[config.mk]
export PLATFORM = ihp-sg13g2
export DESIGN_NAME = mux_sel_scan_ctrl
export DESIGN_NICKNAME = d
export VERILOG_FILES = /design/src/rtl/mux_sel_scan_ctrl.sv
export SDC_FILE = /design/constraint.sdc
export NUM_CORES = 1
export LEC_CHECK = 0
export CAP_MARGIN = 20
export CORE_UTILIZATION = 52
export DETAILED_ROUTE_END_ITERATION = 10
export DONT_BUFFER_PORTS = 1
export PLACE_DENSITY = 0.77
export SKIP_CTS_REPAIR_TIMING = 1
export SYNTH_ARGS = -nofsm -noshare
export SYNTH_HDL_FRONTEND = slang
export SYNTH_SLANG_ARGS = --single-unit
[constraint.sdc]
create_clock -name clk -period 2.5 [get_ports clk]
set_input_delay 0 -clock clk [delete_from_list [all_inputs] [get_ports clk]]
set_output_delay 0 -clock clk [all_outputs]
set_load 0.02 [all_outputs]
[src/rtl/mux_sel_scan_ctrl.sv]
// mux_sel_scan_ctrl: upstream driver for a WIDTH-bit 2:1 select mux.
// Holds two committed operands (d0, d1), scans the mux select x once per
// DIV-cycle slot and drives active-low digit enables that track x.
// Operand writes land in shadow registers and are committed only when x
// wraps from slot 1 back to slot 0, so the mux never shows a mixed pair.
// Optional: define MUX_SEL_BLANK_EN to blank the enables for BLANK cycles
// after every select change (and for the first slot after reset).
module mux_sel_scan_ctrl #(
  parameter int unsigned WIDTH = 4,
  parameter int unsigned DIV   = 50000,
  parameter int unsigned BLANK = 16
) (
  input  logic             clk,
  input  logic             rst_n,
  input  logic             load,
  input  logic [WIDTH-1:0] din0,
  input  logic [WIDTH-1:0] din1,
  input  logic             hold,
  output logic [WIDTH-1:0] d0,
  output logic [WIDTH-1:0] d1,
  output logic             x,
  output logic [1:0]       an,
  output logic             tick,
  output logic             pending
);

  localparam int unsigned CntW = (DIV > 1) ? $clog2(DIV) : 1;
  localparam logic [CntW-1:0] CntMax = CntW'(DIV - 1);

  // Reject parameter sets the scan cannot honour.
  if (DIV < 1 || BLANK >= DIV) begin : gen_bad_params
    $error("mux_sel_scan_ctrl: need DIV >= 1 and BLANK < DIV");
  end

  logic [CntW-1:0]  cnt_q, cnt_d;
  logic             tick_q, tick_d;
  logic             x_q, x_d;
  logic [1:0]       an_q, an_d;
  logic [WIDTH-1:0] d0_q, d0_d, d1_q, d1_d;
  logic [WIDTH-1:0] sh0_q, sh0_d, sh1_q, sh1_d;
  logic             pending_q, pending_d;
  logic             toggle, commit;
  logic [1:0]       an_sel;

`ifdef MUX_SEL_BLANK_EN
  localparam int unsigned BlankW = (BLANK > 1) ? $clog2(BLANK) : 1;
  localparam logic [BlankW-1:0] BlankInit = (BLANK > 0) ? BlankW'(BLANK - 1) : '0;
  logic [BlankW-1:0] blank_q, blank_d;
`endif

  // Prescaler, select toggle, frame commit and shadow load.
  always_comb begin
    cnt_d     = (cnt_q == CntMax) ? '0 : cnt_q + 1'b1;
    tick_d    = (cnt_q == CntMax);
    // A tick under hold is consumed without moving the select.
    toggle    = tick_q & ~hold;
    x_d       = x_q ^ toggle;
    // Commit only on the 1->0 wrap, i.e. at the end of a full frame.
    commit    = toggle & x_q & pending_q;
    // Commit takes the pre-edge shadow; a coincident load refills it.
    d0_d      = commit ? sh0_q : d0_q;
    d1_d      = commit ? sh1_q : d1_q;
    sh0_d     = load ? din0 : sh0_q;
    sh1_d     = load ? din1 : sh1_q;
    pending_d = load | (pending_q & ~commit);
    an_sel    = x_d ? 2'b01 : 2'b10;
  end

`ifdef MUX_SEL_BLANK_EN
  // Enable generation with post-toggle blanking window.
  always_comb begin
    blank_d = blank_q;
    an_d    = an_sel;
    if (toggle) begin
      blank_d = BlankInit;
      an_d    = (BLANK == 0) ? an_sel : 2'b11;
    end else if (blank_q != '0) begin
      blank_d = blank_q - 1'b1;
      an_d    = 2'b11;
    end
  end

  // Blank counter state; the first slot after reset starts blanked.
  always_ff @(posedge clk or negedge rst_n) begin
    if (!rst_n) begin
      blank_q <= BlankInit;
    end else begin
      blank_q <= blank_d;
    end
  end
`else
  // Enables follow the next select value directly.
  always_comb begin
    an_d = an_sel;
  end
`endif

  // State registers; everything clears asynchronously on reset.
  always_ff @(posedge clk or negedge rst_n) begin
    if (!rst_n) begin
      cnt_q     <= '0;
      tick_q    <= 1'b0;
      x_q       <= 1'b0;
      an_q      <= 2'b11;
      d0_q      <= '0;
      d1_q      <= '0;
      sh0_q     <= '0;
      sh1_q     <= '0;
      pending_q <= 1'b0;
    end else begin
      cnt_q     <= cnt_d;
      tick_q    <= tick_d;
      x_q       <= x_d;
      an_q      <= an_d;
      d0_q      <= d0_d;
      d1_q      <= d1_d;
      sh0_q     <= sh0_d;
      sh1_q     <= sh1_d;
      pending_q <= pending_d;
    end
  end

  assign d0      = d0_q;
  assign d1      = d1_q;
  assign x       = x_q;
  assign an      = an_q;
  assign tick    = tick_q;
  assign pending = pending_q;

endmodule

[ihp-sg13g2_excerpts/config.mk]
# Excerpt of ihp-sg13g2/config.mk
# A value set with ?= is a default, which the design's own settings replace.
export DONT_USE_CELLS += \
sg13g2_lgcp_1 \
sg13g2_sighold \
sg13g2_slgcp_1 \
sg13g2_dfrbp_2
export IO_PLACER_V ?= Metal2
export IO_PLACER_H ?= Metal3
export CORE_MARGIN ?= 17.5
export PLACE_DENSITY ?= 0.65
export MIN_ROUTING_LAYER    ?= Metal2
export MAX_ROUTING_LAYER    ?= Metal5
[ihp-sg13g2_excerpts/tech.lef]
# Excerpt of ihp-sg13g2/lef/sg13g2_tech.lef
LAYER Metal2
  TYPE ROUTING ;
  DIRECTION VERTICAL ;
  PITCH 0.48 ;
  WIDTH 0.20 ;
END Metal2
LAYER Metal3
  TYPE ROUTING ;
  DIRECTION HORIZONTAL ;
  PITCH 0.42 ;
  WIDTH 0.20 ;
END Metal3
LAYER Metal4
  TYPE ROUTING ;
  DIRECTION VERTICAL ;
  PITCH 0.48 ;
  WIDTH 0.20 ;
END Metal4
LAYER Metal5
  TYPE ROUTING ;
  DIRECTION HORIZONTAL ;
  PITCH 0.42 ;
  WIDTH 0.20 ;
END Metal5
# Excerpt of ihp-sg13g2/lef/sg13g2_stdcell.lef
SITE CoreSite
  CLASS CORE ;
  SIZE 0.48 BY 3.78 ;
END CoreSite
[ihp-sg13g2_excerpts/setRC.tcl]
# Excerpt of ihp-sg13g2/setRC.tcl
# Resistance in kohm and capacitance in pF, per um of wire. Final timing uses extracted values instead.
set_layer_rc -layer Metal2 -resistance 2.53519E-03 -capacitance 1.69121E-04
set_layer_rc -layer Metal3 -resistance 1.54329E-03 -capacitance 1.82832E-04
set_layer_rc -layer Metal4 -resistance 6.31424E-04 -capacitance 1.66454E-04
set_layer_rc -layer Metal5 -resistance 6.84051E-04 -capacitance 8.57431E-05
set_wire_rc -signal -resistance 2.07259E-03 -capacitance 1.73072E-04
set_wire_rc -clock -resistance 2.48603E-03 -capacitance 1.44812E-04
[ihp-sg13g2_excerpts/cells.lib]
/* An excerpt, not the whole library; the values are those that the flow read. Cells: for some kinds
   of gate, the type with the most instances after synthesis of run 1. Some cells of the worst setup
   path after layout of run 1 are included. Delay tables are given for some arcs of that path, cut
   to the rows and columns near its slews and loads. Where several tables fit an arc's edges, the
   slowest sets its delay; tables that set no delay on this path are left out. Further tables are
   examples, with their first few index points only. Other cells, attributes and tables are omitted.
   */
/* ihp-sg13g2/lib/sg13g2_stdcell_typ_1p20V_25C.lib */
library (sg13g2_stdcell_typ_1p20V_25C) {
  delay_model : table_lookup;
  capacitive_load_unit (1,pf);
  leakage_power_unit : "1pW";
  time_unit : "1ns";
  voltage_unit : "1V";
  input_threshold_pct_fall : 50;
  input_threshold_pct_rise : 50;
  nom_temperature : 25;
  nom_voltage : 1.2;
  output_threshold_pct_fall : 50;
  output_threshold_pct_rise : 50;
  slew_lower_threshold_pct_fall : 20;
  slew_lower_threshold_pct_rise : 20;
  slew_upper_threshold_pct_fall : 80;
  slew_upper_threshold_pct_rise : 80;
  operating_conditions (sg13g2_stdcell_typ_1p20V_25C) {
    process : 1;
    temperature : 25;
    voltage : 1.2;
  }
  power_lut_template (POWER_7x7ds1) {
    variable_1 : input_transition_time;
    variable_2 : total_output_net_capacitance;
  }
  lu_table_template (TIMING_DELAY_7x7ds1) {
    variable_1 : input_net_transition;
    variable_2 : total_output_net_capacitance;
  }
  power_lut_template (passive_POWER_7x1ds1) {
    variable_1 : input_transition_time;
  }
  cell (sg13g2_buf_1) {
    area : 7.2576;
    pin (X) {
      direction : "output";
      function : "A";
      timing () {
        related_pin : "A";
        timing_sense : positive_unate;
        timing_type : combinational;
        cell_fall (TIMING_DELAY_7x7ds1) {
          index_1 ("0.174, 0.3294");
          index_2 ("0.039, 0.0648, 0.108");
          values ( \
            "0.198522, 0.256115, 0.352066", \
            "0.229552, 0.287209, 0.383192" \
          );
        }
      }
    }
    pin (A) {
      direction : "input";
      capacitance : 0.00226339;
    }
  }
  cell (sg13g2_dfrbpq_1) {
    area : 48.9888;
    cell_leakage_power : 510.516;
    pin (Q) {
      direction : "output";
      function : "IQ";
      timing () {
        related_pin : "CLK";
        timing_sense : non_unate;
        timing_type : rising_edge;
        cell_rise (TIMING_DELAY_7x7ds1) {
          index_1 ("0.0186, 0.0966");
          index_2 ("0.001, 0.0234");
          values ( \
            "0.156312, 0.221556", \
            "0.193883, 0.259702" \
          );
        }
      }
    }
    pin (CLK) {
      direction : "input";
      capacitance : 0.00276968;
      internal_power () {
        rise_power (passive_POWER_7x1ds1) {
          index_1 ("0.0186, 0.0966");
          values ( \
            "0.0110468, 0.0106605" \
          );
        }
      }
    }
    pin (D) {
      direction : "input";
      capacitance : 0.00141962;
    }
    pin (RESET_B) {
      direction : "input";
      capacitance : 0.00508666;
    }
    ff (IQ,IQN) {
      clear : "RESET_B'";
      clocked_on : "CLK";
      next_state : "D";
    }
  }
  cell (sg13g2_mux2_1) {
    area : 18.144;
    cell_leakage_power : 246.339;
    pin (X) {
      direction : "output";
      function : "(!S*A0)+(S*A1)";
      internal_power () {
        related_pin : "S";
        rise_power (POWER_7x7ds1) {
          index_1 ("0.0186, 0.0966");
          index_2 ("0.001, 0.0234, 0.039");
          values ( \
            "0.00907677, 0.00945737, 0.00948487", \
            "0.00898543, 0.00934673, 0.00940513" \
          );
        }
      }
    }
    pin (A0) {
      direction : "input";
      capacitance : 0.00278055;
    }
    pin (A1) {
      direction : "input";
      capacitance : 0.00288461;
    }
    pin (S) {
      direction : "input";
      capacitance : 0.00505031;
    }
  }
  cell (sg13g2_nand2_1) {
    area : 7.2576;
    cell_leakage_power : 81.2456;
    pin (Y) {
      direction : "output";
      function : "!(A*B)";
    }
    pin (A) {
      direction : "input";
      capacitance : 0.00288593;
    }
    pin (B) {
      direction : "input";
      capacitance : 0.00297812;
    }
  }
  cell (sg13g2_nand3_1) {
    area : 9.072;
    pin (Y) {
      direction : "output";
      function : "!(A*B*C)";
      timing () {
        related_pin : "C";
        timing_sense : negative_unate;
        timing_type : combinational;
        cell_fall (TIMING_DELAY_7x7ds1) {
          index_1 ("0.174, 0.3294");
          index_2 ("0.001, 0.0234, 0.039");
          values ( \
            "0.099889, 0.250183, 0.344842", \
            "0.123249, 0.295429, 0.395541" \
          );
        }
      }
    }
    pin (A) {
      direction : "input";
      capacitance : 0.00287977;
    }
    pin (B) {
      direction : "input";
      capacitance : 0.00300949;
    }
    pin (C) {
      direction : "input";
      capacitance : 0.00297917;
    }
  }
  cell (sg13g2_nand4_1) {
    area : 10.8864;
    pin (Y) {
      direction : "output";
      function : "!(A*B*C*D)";
      timing () {
        related_pin : "D";
        timing_sense : negative_unate;
        timing_type : combinational;
        cell_fall (TIMING_DELAY_7x7ds1) {
          index_1 ("0.0186, 0.0966, 0.174");
          index_2 ("0.001, 0.0234");
          values ( \
            "0.0829563, 0.26089", \
            "0.108794, 0.289985", \
            "0.1265, 0.313436" \
          );
        }
      }
    }
    pin (A) {
      direction : "input";
      capacitance : 0.00287103;
    }
    pin (B) {
      direction : "input";
      capacitance : 0.00301034;
    }
    pin (C) {
      direction : "input";
      capacitance : 0.00302907;
    }
    pin (D) {
      direction : "input";
      capacitance : 0.00299934;
    }
  }
  cell (sg13g2_nor2_1) {
    area : 7.2576;
    cell_leakage_power : 82.9235;
    pin (Y) {
      direction : "output";
      function : "!(A+B)";
    }
    pin (A) {
      direction : "input";
      capacitance : 0.00304068;
    }
    pin (B) {
      direction : "input";
      capacitance : 0.00291906;
    }
  }
  cell (sg13g2_nor4_2) {
    area : 21.7728;
    pin (Y) {
      direction : "output";
      function : "!(A+B+C+D)";
      timing () {
        related_pin : "A";
        timing_sense : negative_unate;
        timing_type : combinational;
        cell_rise (TIMING_DELAY_7x7ds1) {
          index_1 ("0.0966, 0.174, 0.3294");
          index_2 ("0.001, 0.0468");
          values ( \
            "0.13666, 0.41212", \
            "0.153314, 0.431654", \
            "0.175937, 0.465974" \
          );
        }
      }
    }
    pin (A) {
      direction : "input";
      capacitance : 0.00575888;
    }
    pin (B) {
      direction : "input";
      capacitance : 0.00571716;
    }
    pin (C) {
      direction : "input";
      capacitance : 0.00567206;
    }
    pin (D) {
      direction : "input";
      capacitance : 0.00553397;
    }
  }
  cell (sg13g2_xnor2_1) {
    area : 14.5152;
    cell_leakage_power : 194.767;
    pin (Y) {
      direction : "output";
      function : "!(A^B)";
      timing () {
        related_pin : "B";
        timing_sense : positive_unate;
        timing_type : combinational;
        when : "A";
        cell_fall (TIMING_DELAY_7x7ds1) {
          index_1 ("0.0186, 0.0966");
          index_2 ("0.001, 0.0234, 0.039");
          values ( \
            "0.0719399, 0.16319, 0.226812", \
            "0.103958, 0.197621, 0.261463" \
          );
        }
      }
    }
    pin (A) {
      direction : "input";
      capacitance : 0.00562179;
    }
    pin (B) {
      direction : "input";
      capacitance : 0.00508831;
    }
  }
}
# Yosys cells after proc, flatten, opt, wreduce, memory -nomap -nowiden
# Index checks and enable logic that the tools add are counted.
# totals
regBits	37
inputBits	12
# op_classes
add_sub_neg	1
eq_ne	1
muxes	2
n_bitwise	8
# op_table
operator	n
16-bit by 1-bit adder with 16-bit output (second input constant)	1
16-bit == test (second input constant)	1
16-bit two-way mux	1
1-bit bitwise AND	4
2-bit two-way mux	1
1-bit inverter	2
1-bit bitwise OR	1
1-bit XOR	1

# Depth between registers and ports, before layout
# Gate-level depths: netlist of run 1.
# logic_depth
depth_word	7
ltp_mapped	5
ltp_nobuf	4

# Worst setup path after synthesis of run 1
# No wires, ideal clock.
# synth_path
path_kind	register to register
from	reg cnt_q[1]
to	reg cnt_q[13]
setup_ps	123
t_arrival_ps	832
required_ps	2377
path_slack_ps	1545
stages_incl_launch_ff	6
n_path_buf	1
path_cell_list	dfrbpq_1 > nand4_1 > buf_4 > nor4_2 > nand3_1 > xnor2_1
# synth_via
elab_chain_cells	2
elab_cells_between_ends	3
cone_classes	add/sub (1); eq/ne (1); mux (1)
# synth_lines
element	line_no	text
start, declared	35	logic [CntW-1:0] cnt_q, cnt_d;
start signal, assigned	111	cnt_q <= cnt_d;
16-bit by 1-bit adder with 16-bit output or 16-bit == test (tied branches)	53	cnt_d = (cnt_q == CntMax) ? '0 : cnt_q + 1'b1;
16-bit two-way mux (*)	53	
net cnt_d[13]	35	
# Mark *: on every way through the listed nets, which the timed path passes. The rest lies on a longest branch.
# A chain may end at the register's enable or synchronous reset.

# Worst setup path in the final report of run 1
# Ends and elaborated chain as after synthesis.

# The excerpt's cells in the synthesized netlist of run 1
# synth_cell_usage
cell	n	total_area_um2
dfrbpq_1	37	1812.6
mux2_1	16	290.3
xnor2_1	11	159.7
nor2_1	10	72.6
nand2_1	7	50.8
nand4_1	5	54.4
nand3_1	4	36.3
nor4_2	3	65.3
buf_1	1	7.3
other types (10)	21	215.9
total	115	2765.1

# Worst setup path after layout of run 1, arc by arc
# With extracted wires. A load is pins plus wire; the timer also models wire resistance, so a delay can differ from the table's value at that load.
# layout_path_start
path_kind	register to register
launch_clk_at_ns	0.2168
# layout_arcs
cell	pins	edges	wire_delay_in_ns	input_transition_ns	load_cap_pF	cell_delay_ns
dfrbpq_1	CLK->Q	rise->rise	0.0000	0.0414	0.0206	0.2246
nand4_1	D->Y	rise->fall	0.0001	0.0910	0.0132	0.2053
buf_1	A->X	fall->fall	0.0001	0.1804	0.0410	0.2040
nor4_2	A->Y	fall->rise	0.0005	0.1326	0.0139	0.2224
nand3_1	C->Y	rise->fall	0.0000	0.1771	0.0063	0.1363
xnor2_1	B->Y	fall->fall	0.0001	0.0892	0.0036	0.1118
# layout_capture
t_arrival_ns	1.3219
required_ns	2.5989
path_slack_ns	1.2770

==> metrics.md, run 1 <==
| Metric | Value |
|---|---|
| MaxCap Viol Count | `0` |
| Sequential area share after synthesis | `65.6%` |
| Max-fanout violation count | `2` |
| Hold_ws | `0.276 ns` |
| Pin slew with the least headroom to its limit | `around 0.32 ns` |
| Register area | `1810 um2` |
| Avg Inst Size Synth | `between 20 and 25 um2` |
| Avg Vias per Cell | `roughly 6.5` |
| Pwr Density | `353 nW/um2` |
| CP max stage cell | `dfrbpq_1` |
| Largest net degree at the start of global routing | `38` |
| Critical path class | `flip-flop to flip-flop` |
| Clock skew | `0.00335 ns` |
| Achievable Freq | `0.818 GHz` |
| VDD IR-drop max | `1.38 mV` |
| Mapped Cells | `~120` |
| RSZ-0062 raised after global routing | `false` |
| Final Max Slew Viols | `0` |
| First-pass GRT wire length | `5.86 mm` |
| GR Overflow Total | `0` |
| Total Wirelength | `3.77 mm` |
| Layout cell share with drive strength beyond 1 | `9.49%` |
| Worst hold start | `din1[1]` |
| Fillers | `219` |
| Antenna violations before repair | `0` |
| Clock Sinks | `37` |
| First-pass detailed-route iteration total | `4` |
| Row count | `18` |
| Diode count | `0` |
| Vias in the first global route | `909` |
| Mapped Area | `2770 um2` |
| Crit share post-route | `48.9%` |
| Area of the multi-input gates | `around 890 um2` |
| Tmin final | `1.22 ns` |
| Worst setup margin | `1.28 ns` |
| Clock transition at the registers of the reported paths | `0.04 ns` |
| Final nets | `roughly 150` |
| Core Area | `4930 um2` |
| Relative slew slack | `87.1%` |
| Worst-Skew Late Latency | `0.22 ns` |
| Status | `complete, but fails checks` |
| Yosys warnings | `1` |
| Distinct cells, synth | `19` |
| Leakage | `136 nW` |
| IO Count | `25` |
| Hold violation total from the final report | `0` |
| Die area | `11600 um2` |
| Tap cells | `0` |
| CP cell instances | `nand4_1, buf_1, nor4_2, nand3_1, xnor2_1` |
| Critical path peak fanout | `8` |
| Total power | `0.00110 W` |
| CP max stage delay | `about 0.22 ns` |
| Max clock buf depth | `2` |
| Fin Setup TNS | `0 ns` |
| Initial detailed-routing violation count | `roughly 120` |
| Crit path DAT | `roughly 1.3 ns` |
| Min-delay worst type | `input port to flip-flop` |
| CTS H-tree lvls | `3` |
| Worst Setup Start Kind | `flip-flop` |
| Final setup violation count | `0` |
| Drt wl/cell | `27.5 um` |
| R2R Path Start | `cnt_q[1]` |
| Worst Path Required | `2.60 ns` |
| GRT Util Overall | `4.81%` |
| GP Congestion | `around 0.44` |
| Die Span X | `108 um` |
| Synthesized Nets | `127` |
| Failing checks | `fanout limit` |
| Via count | `885` |
| Final core utilization | `63.1%` |
| CTS tree | `done` |
| CP startpoint | `cnt_q[1]` |
| PortBufs | `0` |
| Die Height | `108 um` |
| Crit path capture type | `flip-flop` |
| Setup WS pre-CTS | `1.31 ns` |
| CTS buffer count | `9` |
| HPWL Detailed | `2.56 mm` |
| DRC | `0` |
| Routed Antenna Nets | `0` |
| Clock Tree Root | `buf_4` |
| P&R area growth vs syn | `12.6%` |
| Starting Density | `about 56%` |
| Flops & latches, synth | `37` |
## layer usage
metal   global-route usage, %  routed length (um)
Metal4                      0                  69
Metal2                   12.6                2090
Metal5                      0                   4
Metal3                   7.27                1610
## cells in the mapped netlist
library cell   n  area share [%]
buf_4          1            0.52
nand2_1        7             1.8
buf_2          1            0.33
xnor2_1       11             5.8
buf_1          1            0.26
nor2_1        10             2.6
inv_1          6             1.2
nand3_1        4             1.3
nor2b_1        1            0.33
nand4_1        5             2.0
nor3_1         2            0.66
nor4_1         2            0.79
a21o_1         1            0.46
nand3b_1       1            0.46
and3_1         1            0.46
xor2_1         5             2.6
dfrbpq_1      37              66
nor4_2         3             2.4
mux2_1        16              10
## final timing paths
path	end	slack (ns)	cells past startpoint
max in group asynchronous	sh0_q[1]	2.04	2
min	sh1_q[1]	0.28	2
min in group asynchronous	cnt_q[0]	0.43	2
max reg2reg	cnt_q[13]	1.28	5
max	cnt_q[13]	1.28	5
min reg2reg	cnt_q[3]	0.30	1
## sequential cells by signal, summed over array words and instances, names as in the netlist, 2 cells and up
name	flops
sh0_q	4
an	2
sh1_q	4
d1	4
cnt_q	16
d0	4
## cell families (layout without fill, tap and decap cells)
logic type             after synthesis  count (layout)  synth area share (%)
AND/OR/NAND/NOR                     36              36                  12.8
multiplexers                        16              16                  10.5
flip-flops                          37              37                  65.6
AO/OA/AOI/OAI                        1               1                 0.459
XOR/XNOR                            16              16                  8.40
buffers and inverters                9              31                  2.30
## cell type report
cell class	count	share of cell area [%]
clock buffer	9	4.20
clock inverter	3	0.524
inverter	6	1.05
multi-input combinational	69	28.6
sequential	37	58.2
timing repair buffer	13	7.46
## report_power, final
part           internal, W   total, W  switching [W]
Clock             0.000135   0.000263       0.000127
Sequential        0.000799   0.000803     0.00000393
Combinational    0.0000198  0.0000318      0.0000120
Total             0.000954    0.00110       0.000143
## cells in the final DEF, fill, tap and decap left out
cell | synthesis | routed
a21o_1 | 1 | 1
and3_1 | 1 | 1
buf_1 | 1 | 1
buf_16 | 0 | 1
buf_4 | 1 | 9
dfrbpq_1 | 37 | 37
dlygate4sd3_1 | 0 | 11
inv_1 | 6 | 9
mux2_1 | 16 | 16
nand2_1 | 7 | 7
nand3_1 | 4 | 4
nand3b_1 | 1 | 1
nand4_1 | 5 | 5
nor2_1 | 10 | 10
nor2b_1 | 1 | 1
nor3_1 | 2 | 2
nor4_1 | 2 | 2
nor4_2 | 3 | 3
xnor2_1 | 11 | 11
xor2_1 | 5 | 5
## through the flow
step | instances | cell area [um2]
2_1_floorplan | 115 | 2770
3_3_place_gp | 113 | 2740
3_5_place_dp | 113 | 2740
4_1_cts | 125 | 2890
5_1_grt | 137 | 3110
6_report | 137 | 3110
## worst max-delay path: cells and delay by family (launching register included)
| family | cells | cell delay, ns |
|---|---|---|
| xor gates and xnor gates | 1 | 0.11 |
| buffers and inverters | 1 | 0.20 |
| DFF | 1 | 0.22 |
| and+or+nand+nor | 3 | 0.57 |
Power figures use the tool's default switching activity.
==> run 2: changes to the inputs <==
--- a/config.mk
+++ b/config.mk
@@ -9,7 +9,7 @@
 export CORE_UTILIZATION = 52
 export DETAILED_ROUTE_END_ITERATION = 10
 export DONT_BUFFER_PORTS = 1
-export PLACE_DENSITY = 0.77
+export PLACE_DENSITY = 0.8
 export SKIP_CTS_REPAIR_TIMING = 1
 export SYNTH_ARGS = -nofsm -noshare
 export SYNTH_HDL_FRONTEND = slang
==> constraint.sdc (replaced) <==
create_clock -name clk -period 1.1 [get_ports clk]
set_input_delay 0 -clock clk [delete_from_list [all_inputs] [get_ports clk]]
set_output_delay 0 -clock clk [all_outputs]
set_load 0.02 [all_outputs]
==> metrics.md, run 2 (synthesis gave the netlist of run 1 again) <==
| Metric | Value |
|---|---|
| Final core utilization | `64.3% (+1.2 points)` |
| Metal2 wire length | `2.05 mm (-2.1%)` |
| Relative slew slack | `87.9% (+0.87 points)` |
| RSZ-0062 raised after global routing | `false` |
| Hold violation total from the final report | `0 (unchanged)` |
| Die Span X | `108 um (unchanged)` |
| Clock Sinks | `37 (unchanged)` |
| Row count | `18 (unchanged)` |
| P&R area growth vs syn | `14.8%` |
| R2R Path Start | `cnt_q[1]` |
| Crit share post-route | `92.4% (+43 points)` |
| Status | `complete, but fails checks` |
| Initial detailed-routing violation count | `86 (-26%)` |
| Worst-Skew Late Latency | `0.22 ns (about the same)` |
| Layout cell share with drive strength beyond 1 | `10.4% (+0.93 points)` |
| Metal3 WL post-DR | `1.71 mm (+6.1%)` |
| Antenna violations before repair | `0 (unchanged)` |
| Tap cells | `0 (unchanged)` |
| Pin slew with the least headroom to its limit | `0.302 ns (-0.0218 ns)` |
| Failing checks | `fanout limit` |
| Worst Setup Start Kind | `flip-flop` |
| Worst Path Required | `1.20 ns (-1.40 ns)` |
| First-pass GRT wire length | `5.54 mm (-5.4%)` |
| Final Max Slew Viols | `0 (unchanged)` |
| Die area | `11600 um2 (unchanged)` |
| CTS buffer count | `9 (unchanged)` |
| PortBufs | `0 (unchanged)` |
| GR Overflow Total | `0 (unchanged)` |
| Largest net degree at the start of global routing | `38 (unchanged)` |
| DRC | `0 (unchanged)` |
| Max-fanout violation count | `2 (unchanged)` |
| CTS tree | `done` |
| CTS H-tree lvls | `3 (unchanged)` |
| Clock transition at the registers of the reported paths | `0.04 ns (about the same)` |
| Vias in the first global route | `898 (-1.2%)` |
| Clock skew | `0.00502 ns (+0.00167 ns)` |
| Crit path DAT | `1.12 ns (-0.20 ns)` |
| Max reg flops | `16 (unchanged)` |
| Fin Setup TNS | `0 ns (unchanged)` |
| Critical path peak fanout | `6 (-2)` |
| Worst hold start | `din1[2]` |
| Drt wl/cell | `26.5 um (-3.9%)` |
| GRT Util Overall | `4.67% (-0.14 points)` |
| Diode count | `0 (unchanged)` |
| Max clock buf depth | `2 (unchanged)` |
| GP Congestion | `0.440 (about the same)` |
| Min-delay worst type | `input port to flip-flop` |
| Leakage | `131 nW (-3.7%)` |
| Routed Antenna Nets | `0 (unchanged)` |
| Most common cell after layout, fill and taps aside | `dfrbpq_1` |
| First-pass detailed-route iteration total | `5 (+1)` |
| Final setup violation count | `0 (unchanged)` |
| Die Height | `108 um (unchanged)` |
| HPWL Detailed | `2.56 mm (-0.17%)` |
| Avg Vias per Cell | `6.27 (-2.9%)` |
| Via count | `903 (+2.0%)` |
| Starting Density | `56.1% (unchanged)` |
| Largest register by flop count | `cnt_q` |
| Fillers | `221 (+0.91%)` |
| Most frequent cells in the layout | `dfrbpq_1 (37), mux2_1 (16), xnor2_1 (11), dlygate4sd3_1 (11), nor2_1 (10)` |
| Clock Tree Root | `buf_4` |
| Hold_ws | `0.274 ns (-0.00240 ns)` |
| Final nets | `155 (+4.7%)` |
| Pwr Density | `786 nW/um2 (+120%)` |
| Dpl cell area | `2770 um2 (+1.1%)` |
| VDD IR-drop max | `3.07 mV (+120%)` |
| Crit path capture type | `flip-flop` |
| MaxCap Viol Count | `0 (unchanged)` |
| Metal4 WL | `57 um (-17%)` |
| IO Count | `25 (unchanged)` |
| Achievable Freq | `0.984 GHz (+20%)` |
| Core Area | `4930 um2 (unchanged)` |
| Final instance area | `3170 um2 (+1.9%)` |
| Tmin final | `1.02 ns (-0.207 ns)` |
| Critical path class | `flip-flop to flip-flop` |
| Total Wirelength | `3.81 mm (+1.0%)` |
| CP startpoint | `cnt_q[1]` |
run 2: cell types whose count changed in the layout (fill, tap and decap cells not counted), sizes merged:
cell	previous run	this run
buf	11	18
run 2: layout make-up:
type	instances	area, um2	share of cell area (%)
multi-input cells	69	896	28.2
inverters	6	32.7	1.03
clock buffers	9	131	4.12
repair buffers	20	285	8.98
clock inverters	3	16.3	0.515
flip-flops and latches	37	1810	57.1
run 2: metrics by stage:
step / std cells / setup slack, ns / power (W)
after floorplan: 115 / 0.145 / 0.00187
after global placement: 117 / 0.0898 / 0.00186
after detailed placement: 117 / 0.0273 / 0.00187
after CTS: 129 / 0.0134 / 0.00247
after global routing: 144 / 0.0110 / 0.00256
final: 144 / 0.0838 / 0.00249
run 2: where the power goes:
| part | internal [W] | switching (W) |
|---|---|---|
| sequential | 0.00182 | 0.00000807 |
| clock | 0.000307 | 0.000291 |
| combinational | 0.0000450 | 0.0000270 |
| total | 0.00217 | 0.000326 |
run 2: final timing paths:
| kind | end | slack, ns | cells past startpoint |
|---|---|---|---|
| max | cnt_q[7] | 0.08 | 6 |
| min | sh1_q[2] | 0.27 | 2 |
| max reg2reg | cnt_q[7] | 0.08 | 6 |
| min reg2reg | cnt_q[3] | 0.29 | 1 |
| max in group asynchronous | x | 0.64 | 2 |
| min in group asynchronous | cnt_q[14] | 0.43 | 2 |
run 2: routing by layer:
metal,up-vias,track usage [%],share of wire [%]
Metal1,477,-,-
Metal4,0,0,1.5
Metal3,11,7.46,45
Metal5,-,0,0
Metal2,415,11.7,54
run 2: worst max-delay path, stage by stage, from the launching register on:
cell and delay [ns]:
dfrbpq_1 0.22, nand4_1 0.12, buf_2 0.13, buf_1 0.14, nor2_1 0.12, nand2_1 0.09
xnor2_1 0.09
==> run 3: changes to the inputs <==
==> constraint.sdc (replaced) <==
create_clock -name clk -period 0.85 [get_ports clk]
set_input_delay 0 -clock clk [delete_from_list [all_inputs] [get_ports clk]]
set_output_delay 0 -clock clk [all_outputs]
set_load 0.02 [all_outputs]
==> metrics.md, run 3 (synthesis gave the netlist of run 1 again) <==
| Metric | Value |
|---|---|
| Most frequent cells in the layout | `dfrbpq_1 (32), buf_1 (26), mux2_1 (16)` |
| Status | `complete, but fails checks` |
| Worst Setup Start Kind | `flip-flop` |
| First-pass GRT wire length | `6.36 mm (+15%)` |
| Starting Density | `56.1% (unchanged)` |
| CTS H-tree lvls | `3 (unchanged)` |
| Leakage | `120 nW (-8.6%)` |
| RSZ-0062 raised after global routing | `true` |
| Fin Setup TNS | `-0.518 ns (-0.518 ns)` |
| Worst-Skew Late Latency | `0.22 ns (about the same)` |
| Min-delay worst type | `input port to flip-flop` |
| Row count | `18 (unchanged)` |
| Final core utilization | `69.1% (+4.7 points)` |
| Relative slew slack | `90.1% (+2.1 points)` |
| Clock Tree Root | `buf_4` |
| Critical path class | `flip-flop to flip-flop` |
| Max reg flops | `16 (unchanged)` |
| GRT Util Overall | `5.15% (+0.48 points)` |
| Hold violation total from the final report | `0 (unchanged)` |
| Total Wirelength | `4.16 mm (+9.2%)` |
| Max-fanout violation count | `2 (unchanged)` |
| Diode count | `0 (unchanged)` |
| Tmin final | `0.910 ns (-0.107 ns)` |
| Largest net degree at the start of global routing | `38 (unchanged)` |
| Worst Path Required | `0.95 ns (-0.25 ns)` |
| IO Count | `25 (unchanged)` |
| MaxCap Viol Count | `0 (unchanged)` |
| CTS tree | `done` |
| Largest register by flop count | `cnt_q` |
| Final Max Slew Viols | `0 (unchanged)` |
| Crit share post-route | `107% (+15 points)` |
| Tap cells | `0 (unchanged)` |
| CP max stage delay | `0.19 ns (-0.03 ns)` |
| DRC | `0 (unchanged)` |
| Clock transition at the registers of the reported paths | `0.04 ns (about the same)` |
| Crit path capture type | `flip-flop` |
| CTS buffer count | `9 (unchanged)` |
| GP Congestion | `0.440 (about the same)` |
| CP max stage cell | `dfrbpq_2` |
| Worst setup margin | `-0.0596 ns (-0.143 ns)` |
| VDD IR-drop max | `4.33 mV (+41%)` |
| Max clock buf depth | `2 (unchanged)` |
| Die Height | `108 um (unchanged)` |
| Critical path peak fanout | `6 (unchanged)` |
| HPWL Detailed | `2.90 mm (+13%)` |
| Crit path DAT | `1.01 ns (-0.11 ns)` |
| Failing checks | `fanout limit, setup timing` |
| Most common cell after layout, fill and taps aside | `dfrbpq_1` |
| Antenna violations before repair | `0 (unchanged)` |
| Pwr Density | `970 nW/um2 (+23%)` |
| Register-to-Register Path Depth | `5 (-1)` |
| Drt wl/cell | `24.9 um (-5.9%)` |
| Die area | `11600 um2 (unchanged)` |
| GR Overflow Total | `0 (unchanged)` |
| Worst hold path depth | `3 (+1)` |
| PortBufs | `0 (unchanged)` |
| First-pass detailed-route iteration total | `4 (-1)` |
| Final setup violation count | `11 (+11)` |
| Routed Antenna Nets | `0 (unchanged)` |
| Die Span X | `108 um (unchanged)` |
| Layout cell share with drive strength beyond 1 | `18.0% (+7.5 points)` |
| Clock skew | `0.00626 ns (+0.00124 ns)` |
| Initial detailed-routing violation count | `66 (-23%)` |
| Vias in the first global route | `998 (+11%)` |
| Final nets | `174 (+12%)` |
| Achievable Freq | `1.10 GHz (+12%)` |
| P&R area growth vs syn | `23.2%` |
| Pin slew with the least headroom to its limit | `0.249 ns (-0.0534 ns)` |
| CP cell instances | `nand4_1, buf_4, nor4_2, nand3_1, xnor2_1` |
| Clock Sinks | `37 (unchanged)` |
| Avg Vias per Cell | `6.07 (-3.3%)` |
| Via count | `1013 (+12%)` |
| Core Area | `4930 um2 (unchanged)` |
==> run 3: cell count changes in the layout (fill, tap and decap cells not counted), sizes merged <==
| cell | previous run | this run |
|---|---|---|
| dlygate4sd3 | 11 | 10 |
| buf | 18 | 42 |
==> run 3: layer usage <==
metal,routed length [um],global-route usage (%)
Metal2,2220,13.3
Metal3,1770,7.98
Metal5,0,0
Metal4,181,0
==> run 3: final timing paths <==
| check | startpoint | to | slack [ns] |
|---|---|---|---|
| setup reg to reg | cnt_q[0] | cnt_q[13] | -0.06 |
| hold reg to reg | sh1_q[2] | d1[2] | 0.32 |
| max in group asynchronous | rst_n | an[0] | 0.37 |
| min in group asynchronous | rst_n | cnt_q[4] | 0.44 |
| hold / removal | hold | an[1] | 0.02 |
| setup / recovery | cnt_q[0] | cnt_q[13] | -0.06 |
==> run 3: area by class of cell <==
| cell class | count | area [um2] |
|---|---|---|
| sequential | 37 | 1820 |
| timing repair buffer | 39 | 457 |
| clock inverter | 3 | 16.3 |
| inverter | 6 | 32.7 |
| multi-input combinational | 69 | 918 |
| clock buffer | 13 | 160 |
| fill | 211 | 1530 |
==> run 3: per-stage QoR <==
step	power, W	hold WS [ns]	area, um2	cells	setup WS [ns]
after floorplan	0.00242	0.0970	2780	115	-0.0362
after detailed placement	0.00242	0.110	2980	139	-0.113
after global routing	0.00340	0.0152	3410	167	-0.151
after CTS	0.00326	-0.119	3150	155	-0.118
final	0.00330	0.0158	3410	167	-0.0596
after global placement	0.00242	0.104	2980	139	-0.0623
==> run 3: worst max-delay path, delay by kind of cell (launching register included) <==
family	cells	cell delay [ns]
buf+inv	1	0.12
simple gates	3	0.38
flops	1	0.19
xor+xnor	1	0.11
==> run 3: report_power, final <==
| part | internal (W) | switching (W) | total [W] |
|---|---|---|---|
| sequential | 0.00235 | 0.0000114 | 0.00237 |
| clock | 0.000451 | 0.000396 | 0.000847 |
| combinational | 0.0000557 | 0.0000354 | 0.0000911 |
